### config.mk
export PLATFORM = ihp-sg13g2
export DESIGN_NAME = msrv32_machine_control
export DESIGN_NICKNAME = d
export VERILOG_FILES = /design/src/rtl/msrv32_machine_control.sv
export SDC_FILE = /design/constraint.sdc
export NUM_CORES = 1
export LEC_CHECK = 0
export ABC_AREA = 1
export BUFFER_PORTS_ARGS = -buffer_cell sg13g2_buf_2
export CAP_MARGIN = 30
export CORE_AREA = 18 18 81 84
export CTS_CLUSTER_SIZE = 8
export DETAILED_ROUTE_END_ITERATION = 10
export DIE_AREA = 0 0 99 102
export PLACE_DENSITY = 0.77
export SETUP_SLACK_MARGIN = 0.1
export SLEW_MARGIN = 10
export SYNTH_ARGS = -nofsm -noshare
export SYNTH_HDL_FRONTEND = slang
export SYNTH_SLANG_ARGS = --single-unit
### constraint.sdc
create_clock -name clk_in -period 1.53 [get_ports clk_in]
set_input_delay 0.306 -clock clk_in [delete_from_list [all_inputs] [get_ports clk_in]]
set_output_delay 0.306 -clock clk_in [all_outputs]
set_load 0.02 [all_outputs]
### src/rtl/msrv32_machine_control.sv
// msrv32_machine_control
//   Trap and privileged-flow controller. Decodes exceptions, qualified
//   interrupts and MRET from the current instruction and the CSR enable and
//   pending bits. Runs the RESET/OPERATING/TRAP_TAKEN/TRAP_RETURN machine and
//   drives the CSR-file trap strobes, the PC-mux select and pipeline flush.
// Ports
//   clk_in, rst_in            : clock, synchronous active-low reset
//   illegal/misaligned_*_in   : exception sources
//   opcode/funct3/funct7/rs*/rd : instruction fields for ECALL/EBREAK/MRET
//   mie_in, m{e,t,s}ie_in/ip_in : interrupt enables and pending bits
//   i_or_e/cause/misaligned_exception_out : trap info, held until next trap
//   set_cause/set_epc/mie_clear/mie_set/instret_inc_out : CSR strobes
//   pc_src_out (00 boot, 01 next, 10 epc, 11 trap), flush_out
module msrv32_machine_control (
  input  logic       clk_in,
  input  logic       rst_in,
  input  logic       illegal_instr_in,
  input  logic       misaligned_instr_in,
  input  logic       misaligned_load_in,
  input  logic       misaligned_store_in,
  input  logic [4:0] opcode_6_2_in,
  input  logic [2:0] funct3_in,
  input  logic [6:0] funct7_in,
  input  logic [4:0] rs1_addr_in,
  input  logic [4:0] rs2_addr_in,
  input  logic [4:0] rd_addr_in,
  input  logic       mie_in,
  input  logic       meie_in,
  input  logic       mtie_in,
  input  logic       msie_in,
  input  logic       meip_in,
  input  logic       mtip_in,
  input  logic       msip_in,
  output logic       i_or_e_out,
  output logic [3:0] cause_out,
  output logic       set_cause_out,
  output logic       set_epc_out,
  output logic       mie_clear_out,
  output logic       mie_set_out,
  output logic       instret_inc_out,
  output logic       misaligned_exception_out,
  output logic [1:0] pc_src_out,
  output logic       flush_out
);

  typedef enum logic [1:0] {
    RESET       = 2'b00,
    OPERATING   = 2'b01,
    TRAP_TAKEN  = 2'b10,
    TRAP_RETURN = 2'b11
  } state_t;

  state_t     r_state;
  logic [3:0] r_cause;
  logic       r_i_or_e;
  logic       r_misaligned;
  logic [1:0] r_pc_src;
  logic       r_flush;
  logic       r_set_trap;
  logic       r_mie_set;

  // SYSTEM-opcode decode
  logic w_system, w_zero_regs, w_ecall, w_ebreak, w_mret;
  assign w_system    = (opcode_6_2_in == 5'b11100) && (funct3_in == 3'b000);
  assign w_zero_regs = (rs1_addr_in == 5'd0) && (rd_addr_in == 5'd0);
  assign w_ecall     = w_system && w_zero_regs && (funct7_in == 7'd0) && (rs2_addr_in == 5'd0);
  assign w_ebreak    = w_system && w_zero_regs && (funct7_in == 7'd0) && (rs2_addr_in == 5'd1);
  assign w_mret      = w_system && w_zero_regs && (funct7_in == 7'b0011000) &&
                       (rs2_addr_in == 5'b00010);

  // Exception detection and priority-encoded cause
  logic       w_exc;
  logic [3:0] w_exc_cause;
  assign w_exc = misaligned_instr_in | illegal_instr_in | w_ebreak | w_ecall |
                 misaligned_load_in | misaligned_store_in;

  always_comb begin
    w_exc_cause = 4'd0;
    if (misaligned_instr_in)     w_exc_cause = 4'd0;
    else if (illegal_instr_in)   w_exc_cause = 4'd2;
    else if (w_ebreak)           w_exc_cause = 4'd3;
    else if (w_ecall)            w_exc_cause = 4'd11;
    else if (misaligned_load_in) w_exc_cause = 4'd4;
    else                         w_exc_cause = 4'd6;
  end

  // Interrupt qualification: global MIE gates all three sources
  logic       w_int_ext, w_int_sw, w_int_tmr, w_int;
  logic [3:0] w_int_cause;
  assign w_int_ext = mie_in & meie_in & meip_in;
  assign w_int_sw  = mie_in & msie_in & msip_in;
  assign w_int_tmr = mie_in & mtie_in & mtip_in;
  assign w_int     = w_int_ext | w_int_sw | w_int_tmr;
  assign w_int_cause = w_int_ext ? 4'd11 : (w_int_sw ? 4'd3 : 4'd7);

  logic       w_trap;
  logic [3:0] w_trap_cause;
  logic       w_misaligned_cause;
  assign w_trap       = w_exc | w_int;
  assign w_trap_cause = w_exc ? w_exc_cause : w_int_cause;
  // mtval capture only for address-misaligned exceptions (causes 0/4/6)
  assign w_misaligned_cause = w_exc && ((w_exc_cause == 4'd0) ||
                              (w_exc_cause == 4'd4) || (w_exc_cause == 4'd6));

  // State machine; pc_src/flush/strobes are registered for the next state.
  always_ff @(posedge clk_in) begin
    if (!rst_in) begin
      r_state      <= RESET;
      r_cause      <= 4'd0;
      r_i_or_e     <= 1'b0;
      r_misaligned <= 1'b0;
      r_pc_src     <= 2'b00;
      r_flush      <= 1'b1;
      r_set_trap   <= 1'b0;
      r_mie_set    <= 1'b0;
    end else begin
      // Default: next state is OPERATING
      r_pc_src   <= 2'b01;
      r_flush    <= 1'b0;
      r_set_trap <= 1'b0;
      r_mie_set  <= 1'b0;
      case (r_state)
        OPERATING: begin
          if (w_trap) begin
            r_state      <= TRAP_TAKEN;
            r_cause      <= w_trap_cause;
            r_i_or_e     <= ~w_exc;
            r_misaligned <= w_misaligned_cause;
            r_pc_src     <= 2'b11;
            r_flush      <= 1'b1;
            r_set_trap   <= 1'b1;
          end else if (w_mret) begin
            r_state   <= TRAP_RETURN;
            r_pc_src  <= 2'b10;
            r_flush   <= 1'b1;
            r_mie_set <= 1'b1;
          end else begin
            r_state <= OPERATING;
          end
        end
        default: r_state <= OPERATING;
      endcase
    end
  end

  assign i_or_e_out               = r_i_or_e;
  assign cause_out                = r_cause;
  assign misaligned_exception_out = r_misaligned;
  assign set_cause_out            = r_set_trap;
  assign set_epc_out              = r_set_trap;
  assign mie_clear_out            = r_set_trap;
  assign mie_set_out              = r_mie_set;
  assign pc_src_out               = r_pc_src;
  assign flush_out                = r_flush;
  // Retirement is the only output that looks at the live instruction
  assign instret_inc_out          = (r_state == OPERATING) && !w_trap;

endmodule

# == Word level (Yosys, flattened, before mapping) ==
# Index checks and enable logic that the tools add are counted.
# W data, S select, Z words.
# totals
reg_bits,13
input_bits,43
out_inout_bits,14
wordCells,74
# classes
n_eq_ne,7
muxes,18
bitwise_logic,17
n_reduce_logical,22
# ops
op,count
$mux W4,6
$logic_not A5 Y1,3
$logic_and A1 B1 Y1,10
$mux W2,5
$eq A4 B3 Y1 const B,2
$or A1 B1 Y1,8
$eq A7 B5 Y1 const B,1
$logic_not A7 Y1,1
$and A1 B1 Y1,6
$mux W1,6
$eq A5 B1 Y1 const B,1
$eq A5 B2 Y1 const B,1
$eq A5 B5 Y1 const B,1
$logic_not A4 Y1,1
$reduce_and A2 Y1,2
$logic_not A3 Y1,1
$mux W3,1
$not A1 Y1,3
$reduce_or A3 Y1,1
$eq A2 B1 Y1 const B,1
$logic_or A1 B1 Y1,2
$logic_not A1 Y1,1

# == Depth between registers and ports, before layout ==
# Gate-level depths: netlist of the first run.
# depth
depth_word,13
ltp_mapped,12
depth_no_buf,12

# == Worst setup path before layout of the first run ==
# OpenSTA, ideal clock, no wires.
# synth_timing
kind,input port to output port
start,input port funct7_in[5]
end,output port instret_inc_out
t_arrival_ns,1.063
t_required_ns,1.224
slack_ns,0.161
cell_stages,7
cell_sequence,or3_1 nor2_1 nand3_1 nand3_1 nor2b_2 nand3_1 nor2_1
# synth_via
elab_chain_len,10
word_cells_on_any_way,11
classes_between,bitwise (5); reduce/logical (6)
# synth_lines
element,line_no,source
"start, declared",23,"input logic [6:0] funct7_in,"
$logic_not A7 Y1 *,"66, 67",
$logic_and A1 B1 Y1 *,"66, 67",
$logic_and A1 B1 Y1,67,assign w_ebreak = w_system && w_zero_regs && (funct7_in == 7'd0) && (rs2_addr_in == 5'd1);
$or A1 B1 Y1,74,assign w_exc = misaligned_instr_in | illegal_instr_in | w_ebreak | w_ecall |
$or A1 B1 Y1 * (2 in series),74,
$or A1 B1 Y1 *,75,misaligned_load_in | misaligned_store_in;
$or A1 B1 Y1 *,99,assign w_trap = w_exc | w_int;
$logic_not A1 Y1 *,156,assign instret_inc_out = (r_state == OPERATING) && !w_trap;
$logic_and A1 B1 Y1 *,156,
"end, declared",40,"output logic instret_inc_out,"
# Every way passes the cells marked *; elsewhere a longest branch is shown, timed or not.

# == Worst setup path after layout of the first run ==
# layout_timing
start,input port funct3_in[1]
end,output port instret_inc_out
# layout_via
elab_chain_len,12
word_cells_on_any_way,13
classes_between,bitwise (5); reduce/logical (8)
# layout_lines
element,line_no,source
"start, declared",22,"input logic [2:0] funct3_in,"
$logic_not A3 Y1 *,64,assign w_system = (opcode_6_2_in == 5'b11100) && (funct3_in == 3'b000);
$logic_and A1 B1 Y1 *,64,
$logic_and A1 B1 Y1 * (2 in series),"66, 67",
$logic_and A1 B1 Y1,67,
$or A1 B1 Y1,74,
$or A1 B1 Y1 * (2 in series),74,
$or A1 B1 Y1 *,75,
$or A1 B1 Y1 *,99,
$logic_not A1 Y1 *,156,
$logic_and A1 B1 Y1 *,156,
# Marked as above.

==> results of run 1 <==
cell families after synthesis:
family | synth area share
buf+inv | 0.06980
compound gates | 0.04698
simple gates | 0.4430
flops | 0.4349
other cells | 0.005369
metrics by stage:
step	hold slack, ns	instance area (um2)	util	instances	power (W)
after CTS	0.3035	2025	0.5050	181	0.0006666
after global routing	0.3297	2112	0.5267	184	0.0006985
after floorplan	0.3287	1432	-	114	0.0005080
after global placement	0.2835	1925	0.4801	168	0.0005663
final	0.3002	2112	0.5267	184	0.0006719
after detailed placement	0.2840	1925	0.4801	168	0.0005699
area by class of cell:
class                           instances  share of cell area
Multi-Input combinational cell         75              0.3153
Timing Repair Buffer                   70              0.3127
Sequential cell                        12              0.2784
Tie cell                               12             0.04124
Inverter                               12             0.03952
Clock buffer                            3             0.01289
sequential cells by signal (all words and copies together) (netlist names):
register	cells
pc_src_out	1
misaligned_exception_out	1
mie_set_out	1
flush_out	1
mie_clear_out	1
cause_out	4
r_state	2
i_or_e_out	1
cells in the mapped netlist (all sizes together):
cell type	count	area, um2
nand2	25	199.6
nor2	22	185.1
dfrbpq	12	587.9
inv	12	72.58
nand3	11	99.79
a21oi	5	45.36
buf	3	21.77
nand2b	3	27.22
nor2b	2	21.77
o21ai	2	18.14
and3	1	12.70
nand3b	1	12.70
nor3	1	16.33
nor4	1	10.89
or3	1	12.70
tiehi	1	7.258
worst min-delay path by stage:
stage	from	to
after floorplan	i_or_e_out	i_or_e_out
after global placement	i_or_e_out	i_or_e_out
after detailed placement	cause_out[1]	cause_out[1]
after CTS	cause_out[1]	cause_out[1]
after global routing	cause_out[0]	cause_out[0]
final	cause_out[1]	cause_out[1]
power by group through the flow:
stage / logic, W / clock network [W] / registers, W
6_report: 0.000127 / 0.0000976 / 0.000447
5_1_grt: 0.000140 / 0.000111 / 0.000448
4_1_cts: 0.000118 / 0.000101 / 0.000448
3_5_place_dp: 0.000115 / 0 / 0.000455
3_3_place_gp: 0.000112 / 0 / 0.000455
2_1_floorplan: 0.0000447 / 0 / 0.000463
critical path: stages:
cell	delay, ns
buf_2	0.06
nor2_1	0.06
nand2_1	0.07
nor3_2	0.11
nand3_1	0.14
nand3_1	0.07
buf_1	0.08
nor2b_2	0.03
nand3_1	0.06
nor2_2	0.05
buf_2	0.10
timing repair:
item,4_1_cts,5_1_grt
endpoints found under the setup margin,1,3
gates cloned,0,0
gates resized for setup,0,6
pin swaps,2,10
setup buffers,10,3
routing by layer:
layer,vias up,global-route usage,part of all wire
Metal2,348,0.1236,0.47
Metal1,483,-,-
Metal4,0,0,0.022
Metal5,-,0,0
Metal3,21,0.08436,0.50
==> metrics, run 1 <==
global placer's final weighted congestion=0.5988; WL final=roughly 3700 um; first-pass GRT wire length=5594 um; nets=229; Die X=a little under 100 um; R2R cell count=7; leakage=about 130 nW; vias in the first global route=865; Post-DRT Antenna Nets=0; Data arrival, critical path=~1.1 ns; clock skew=0.001463 ns; sequential share of power=0.666; WL Metal4=79 um; Mapped Area=1352 um2; Syn Inst Count=roughly 100; TritonRoute pass-1 iters=4; via count of the routed design=~850; cts bufs inserted=3; area of the multi-input gates=between 600 and 700 um2; Reg2Reg Setup Slack=0.68 ns; Final Setup Violations=0; Clock Pin Slew Worst Setup and Hold Paths=0.06 ns; Top Ports=57; fin worst setup slack=around 0.09 ns; filler cell count in the final layout=237; clk sink count=12; Syn Area/Cell=13.12 um2; relative slew slack=0.9498; critical path capture point type=output pin; register bit total from synthesis=12; Final min period=approximately 1.4 ns; status=complete, no violations; register area=587.9 um2; Net Sw Frac=0.1877; grt total ovfl=0; Required @ worst endpoint=~1.2 ns; most common cell after layout, fill and taps aside=buf_2; Ys Warns=1; max-fanout violation count=0; worst min-delay path class=reg -> reg; most frequent cells in the layout=buf_2 (57), nand2_1 (20), nor2_1 (14), buf_1 (14); clock share of power=0.145; total track usage=0.05111; tap cells=0; Netlist cell types=20; sequential area share after synthesis=0.4349; CP Launch Type=primary input; setup_tns=0 ns; FF-to-FF Start=r_state[1]; H-tree Lvls=1; worst-skew pair later-pin latency=roughly 0.16 ns; Post-DP HPWL=3169 um; initial core utilization=0.3371; Comb pwr share=0.189; die area=10100 um2; Max FO, Critical Path=3; CTS root buffer=buf_2; PwrDens=~320 nW/um2; Net Sw Power=between 0.0001 and 0.00015 W; WS Path Type=in -> out; Ant. Diodes=0; DR vias/cell=approximately 4.6; worst setup path end=instret_inc_out; num rows=17; DR iter-0 viols=55; Max VDD drop=approximately 0.78 mV; Slew Viols, Final=0; antenna violations before repair=0; port buffer count=between 50 and 60; unrepaired setup endpoints after global routing=true; Layout area overhead=56.24%; final cycle utilization of the critical path=0.9424; P_int=0.0005457 W; drt wl/cell=19.94 um; CTS tree=done; Residual DRC=0; die height=102 um; CP startpoint=funct3_in[1]; largest net degree at the start of global routing=8; pre-CTS setup slack=0.08773 ns; Max Fclk=693.5 MHz; clk buf depth=2; DR WL Metal3=1850 um; DRT Metal2 WL=1738 um; reg2reg end=misaligned_exception_out; Post-CTS Hold Buffers=0; share of layout cells above drive strength 1=0.4239; Core Footprint=4010 um2; WHS Path Cells=2; Slew @ Worst Pin=0.1258 ns; Fin. Hold Viols=0; Max-Cap Viols=0
(Power assumes the default switching activity.)
==> run 2: changes to the inputs <==
--- a/config.mk
+++ b/config.mk
@@ -13,6 +13,7 @@
 export DETAILED_ROUTE_END_ITERATION = 10
 export DIE_AREA = 0 0 99 102
 export PLACE_DENSITY = 0.77
+export RECOVER_POWER = 25
 export SETUP_SLACK_MARGIN = 0.1
 export SLEW_MARGIN = 10
 export SYNTH_ARGS = -nofsm -noshare
==> run 2 against run 1 <==
  * Clock power hardly changed
  * Register-to-register slack about the same
  * Power is 0.31% lower
  * Combinational power is essentially flat
  * Sequential share of layout area increased by 0.14 points
  * Critical path type unchanged
  * Global-route usage stayed put
==> metrics, run 2 (synthesis results as in run 1) <==
Net Sw Frac=0.1878 (was 0.1877); Net Sw Power=0.0001258 W (was 0.0001261 W); status=complete, no violations (unchanged); Post-CTS Hold Buffers=0 (unchanged); P_int=0.0005439 W (was 0.0005457 W); most frequent cells in the layout=buf_2 (51), nand2_1 (20), buf_1 (20), nor2_1 (14) (was buf_2 (57), nand2_1 (20), nor2_1 (14), buf_1 (14)); Final min period=1.442 ns (about the same); leakage=132.1 nW (was 131.8 nW); Top Ports=57 (unchanged); flip-flop count of the largest register after layout=4 (unchanged); WL final=3651 um (was 3669 um); unrepaired setup endpoints after global routing=true (unchanged); critical path capture point type=output pin (unchanged); CTS tree=done (unchanged); share of layout cells above drive strength 1=0.3913 (was 0.4239); Post-DP HPWL=3169 um (unchanged); DR iter-0 viols=53 (was 55); Util after Layout=0.5240 (was 0.5267); cts bufs inserted=3 (unchanged); CP Launch Type=primary input (unchanged); clock share of power=0.146 (was 0.145); sequential share of power=0.668 (was 0.666); antenna violations before repair=0 (unchanged); Post-DRT Antenna Nets=0 (unchanged); grt total ovfl=0 (unchanged); DRT Metal2 WL=1736 um (was 1738 um); total track usage=0.05111 (unchanged); global placer's final weighted congestion=0.5988 (unchanged); first-pass GRT wire length=5594 um (unchanged); filler cell count in the final layout=238 (was 237); port buffer count=56 (unchanged); Residual DRC=0 (unchanged); TritonRoute pass-1 iters=4 (unchanged); WS Path Type=in -> out (unchanged); Slew @ Worst Pin=0.1258 ns (unchanged); Core Footprint=4010 um2 (unchanged); Comb pwr share=0.187 (was 0.189); die area=10100 um2 (unchanged); vias in the first global route=865 (unchanged); Final Setup Violations=0 (unchanged); setup_tns=0 ns (unchanged); Data arrival, critical path=1.14 ns (about the same); clk sink count=12 (unchanged); Fin Hold WS=0.2977 ns (was 0.3002 ns); most common cell after layout, fill and taps aside=buf_2 (unchanged); R2R cell count=7 (unchanged); max-fanout violation count=0 (unchanged); DR WL Metal3=1834 um (was 1850 um); worst-skew pair later-pin latency=0.16 ns (about the same); Max-Cap Viols=0 (unchanged); Max Fclk=693.5 MHz (unchanged); relative slew slack=0.9498 (unchanged); largest net degree at the start of global routing=8 (unchanged); DR vias/cell=4.603 (was 4.630); via count of the routed design=847 (was 852); Max FO, Critical Path=3 (unchanged); Slew Viols, Final=0 (unchanged); drt wl/cell=19.84 um (was 19.94 um); num rows=17 (unchanged); WHS Path Cells=2 (unchanged); Required @ worst endpoint=1.22 ns (about the same); PwrDens=318.8 nW/um2 (was 318.1 nW/um2); die height=102 um (unchanged); tap cells=0 (unchanged); clk buf depth=2 (unchanged); WL Metal4=79 um (unchanged); final cycle utilization of the critical path=0.9424 (about the same); Fin. Hold Viols=0 (unchanged); initial core utilization=0.3371 (unchanged); worst min-delay path class=reg -> reg (unchanged); nets=229 (unchanged); CTS root buffer=buf_2 (unchanged); Die X=99 um (unchanged); Layout area overhead=55.44% (was 56.24%); Clock Pin Slew Worst Setup and Hold Paths=0.06 ns (about the same); Ant. Diodes=0 (unchanged); clock skew=0.001292 ns (was 0.001463 ns); Max VDD drop=0.8551 mV (was 0.7817 mV); H-tree Lvls=1 (unchanged)
==> run 2: cell count changes in the layout (fill, tap and decap cells not counted) <==
cell and change:
buf_1 +6, buf_2 -6
==> run 2: layout make-up <==
type	instances	area (um2)	share of cell area
tie cells	12	87.09	0.04145
multi-input cells	75	665.9	0.3169
inverters	12	83.46	0.03972
clock buffers	3	27.22	0.01295
repair buffers	70	649.6	0.3092
flip-flops and latches	12	587.9	0.2798
==> run 2: stage by stage <==
| stage | cell area [um2] | instances | setup slack [ns] | power (W) |
|---|---|---|---|---|
| detailed placement | 1925 | 168 | 0.08773 | 0.0005699 |
| finish | 2101 | 184 | 0.08808 | 0.0006698 |
| global route | 2101 | 184 | 0.01994 | 0.0006967 |
| global placement | 1925 | 168 | 0.1366 | 0.0005663 |
| CTS | 2025 | 181 | 0.1043 | 0.0006666 |
| floorplan | 1432 | 114 | 0.1612 | 0.0005080 |
==> run 2: path summary, 6_finish.rpt <==
check                                   from                        to  slack [ns]
worst min-delay path            cause_out[1]              cause_out[1]        0.30
worst min register to register  cause_out[1]              cause_out[1]        0.30
worst max-delay path            funct3_in[1]           instret_inc_out        0.09
worst max register to register    r_state[1]  misaligned_exception_out        0.69
==> run 2: layer usage <==
layer   up-vias  global-route usage  share of wire
Metal3       21             0.08436           0.50
Metal1      483                   -              -
Metal4        0                   0          0.022
Metal5        -                   0              0
Metal2      343              0.1236           0.48
==> run 2: timing repair <==
item,4_1_cts,5_1_grt
gates resized for setup,0,6
setup buffers,10,3
endpoints found under the setup margin,1,3
pin swaps,2,10
==> run 2: power groups by stage <==
stage	logic [W]	clock network [W]	registers, W
6_report	0.000125	0.0000975	0.000447
5_1_grt	0.000138	0.000111	0.000448
4_1_cts	0.000118	0.000101	0.000448
3_5_place_dp	0.000115	0	0.000455
3_3_place_gp	0.000112	0	0.000455
2_1_floorplan	0.0000447	0	0.000463
==> run 2: critical path, cell delays in order <==
cell,delay [ns]
buf_2,0.06
nor2_1,0.06
nand2_1,0.07
nor3_2,0.11
nand3_1,0.14
nand3_1,0.07
buf_1,0.08
nor2b_2,0.03
nand3_1,0.06
nor2_2,0.05
buf_2,0.10
==> run 3: changes to the inputs <==
--- a/config.mk
+++ b/config.mk
@@ -14,7 +14,6 @@
 export DIE_AREA = 0 0 99 102
 export PLACE_DENSITY = 0.77
 export RECOVER_POWER = 25
-export SETUP_SLACK_MARGIN = 0.1
 export SLEW_MARGIN = 10
 export SYNTH_ARGS = -nofsm -noshare
 export SYNTH_HDL_FRONTEND = slang
==> run 3 against run 2 <==
  * Largest power group unchanged
  * Flip-flop and latch count did not move
  * Final area is 7.6% lower
  * Clock power increased by 0.4%
  * Worst setup slack improved by 0.011 ns
  * Register-to-register slack gained 0.04 ns
  * Die area did not move
  * Power decreased by 1.8%
  * Hold slack got worse by 0.00099 ns
==> metrics, run 3 (synthesis results as in run 1) <==
Max-Cap Viols=0 (unchanged); CTS root buffer=buf_2 (unchanged); WS Path Type=in -> out (unchanged); Data arrival, critical path=1.12 ns (was 1.14 ns); clock share of power=0.149 (was 0.146); leakage=139.2 nW (was 132.1 nW); total track usage=0.04902 (was 0.05111); Max VDD drop=0.8599 mV (was 0.8551 mV); global placer's final weighted congestion=0.5988 (unchanged); via count of the routed design=797 (was 847); sequential share of power=0.680 (was 0.668); Fin Hold WS=0.2967 ns (was 0.2977 ns); WL final=3476 um (was 3651 um); setup_tns=0 ns (unchanged); die height=102 um (unchanged); worst min-delay path class=reg -> reg (unchanged); DR vias/cell=4.661 (was 4.603); worst-skew pair later-pin latency=0.16 ns (about the same); max-fanout violation count=0 (unchanged); clk sink count=12 (unchanged); DRT Metal2 WL=1623 um (was 1736 um); TritonRoute pass-1 iters=4 (unchanged); largest net degree at the start of global routing=8 (unchanged); num rows=17 (unchanged); unrepaired setup endpoints after global routing=false (was true); Required @ worst endpoint=1.22 ns (about the same); drt wl/cell=20.33 um (was 19.84 um); Residual DRC=0 (unchanged); Post-DP HPWL=3169 um (unchanged); most frequent cells in the layout=buf_2 (53), nand2_1 (20), nor2_1 (15), dfrbpq_1 (12), tiehi (12) (was buf_2 (51), nand2_1 (20), buf_1 (20), nor2_1 (14)); Placed Area=1925 um2 (unchanged); vias in the first global route=831 (was 865); status=complete, no violations (unchanged); Final min period=1.431 ns (was 1.442 ns); flip-flop count of the largest register after layout=4 (unchanged); Net Sw Frac=0.1871 (was 0.1878); relative slew slack=0.9415 (was 0.9498); Comb pwr share=0.171 (was 0.187); Max Fclk=699.0 MHz (was 693.5 MHz); DR WL Metal3=1786 um (was 1834 um); most common cell after layout, fill and taps aside=buf_2 (unchanged); Slew Viols, Final=0 (unchanged); first-pass GRT wire length=5342 um (was 5594 um); Net Sw Power=0.0001231 W (was 0.0001258 W); Die X=99 um (unchanged); CTS tree=done (unchanged); DR iter-0 viols=32 (was 53); final cycle utilization of the critical path=0.9351 (was 0.9424); port buffer count=56 (unchanged); grt total ovfl=0 (unchanged); cts bufs inserted=3 (unchanged); Top Ports=57 (unchanged); CP Launch Type=primary input (unchanged); filler cell count in the final layout=247 (was 238); WL Metal4=66 um (was 79 um); H-tree Lvls=1 (unchanged); share of layout cells above drive strength 1=0.4152 (was 0.3913); Post-DRT Antenna Nets=0 (unchanged); Slew @ Worst Pin=0.1467 ns (was 0.1258 ns); Post-CTS Hold Buffers=0 (unchanged); PwrDens=338.9 nW/um2 (was 318.8 nW/um2); die area=10100 um2 (unchanged); Ant. Diodes=0 (unchanged); Core Footprint=4010 um2 (unchanged); post-route cell area=1941 um2 (was 2101 um2); nets=216 (was 229); PostCTS Resize Cnt=0 (unchanged); clock skew=0.001960 ns (was 0.001292 ns); critical path capture point type=output pin (unchanged); antenna violations before repair=0 (unchanged); initial core utilization=0.3371 (unchanged); Util after Layout=0.4842 (was 0.5240); clk buf depth=2 (unchanged); Max FO, Critical Path=4 (was 3); Final Setup Violations=0 (unchanged); Layout area overhead=43.62% (was 55.44%); P_int=0.0005346 W (was 0.0005439 W); Clock Pin Slew Worst Setup and Hold Paths=0.06 ns (about the same); Fin. Hold Viols=0 (unchanged); tap cells=0 (unchanged); Post-CTS Setup Bufs=0 (was 10)
## run 3: cell type report
class,instances,area (um2),area share
inverters,12,72.58,0.03738
clock buffers,3,27.22,0.01402
flip-flops and latches,12,587.9,0.3028
tie cells,12,87.09,0.04486
multi-input cells,75,662.3,0.3411
repair buffers,57,504.4,0.2598
## run 3: final timing paths
check,start,end,slack (ns),cells past startpoint
hold / removal,cause_out[1],cause_out[1],0.30,2
hold reg to reg,cause_out[1],cause_out[1],0.30,2
setup / recovery,rd_addr_in[4],instret_inc_out,0.1,10
setup reg to reg,r_state[1],misaligned_exception_out,0.73,7
## run 3: worst max-delay path: stages
cell,delay [ns]
buf_2,0.05
nor2_1,0.03
nand2_1,0.05
nor2_2,0.05
nand3_1,0.08
nand3_1,0.12
nor2b_2,0.10
nand3_1,0.11
nor2_1,0.10
buf_2,0.12
## run 3: through the flow
step	setup WS [ns]	power, W	std cells
2_1_floorplan	0.1612	0.0005080	114
3_3_place_gp	0.1366	0.0005663	168
3_5_place_dp	0.08773	0.0005699	168
4_1_cts	0.09366	0.0006631	171
5_1_grt	0.002729	0.0006841	171
6_report	0.09937	0.0006579	171
## run 3: power groups by stage
stage / Combinational [W] / Clock, W / Sequential, W
2_1_floorplan: 0.0000447 / 0 / 0.000463
3_3_place_gp: 0.000112 / 0 / 0.000455
3_5_place_dp: 0.000115 / 0 / 0.000455
4_1_cts: 0.000115 / 0.000101 / 0.000448
5_1_grt: 0.000125 / 0.000111 / 0.000448
6_report: 0.000113 / 0.0000979 / 0.000447
## run 3: per-layer routing
layer   part of all wire  GRT usage
Metal5                 0          0
Metal4             0.019          0
Metal3              0.51    0.08324
Metal2              0.47     0.1157
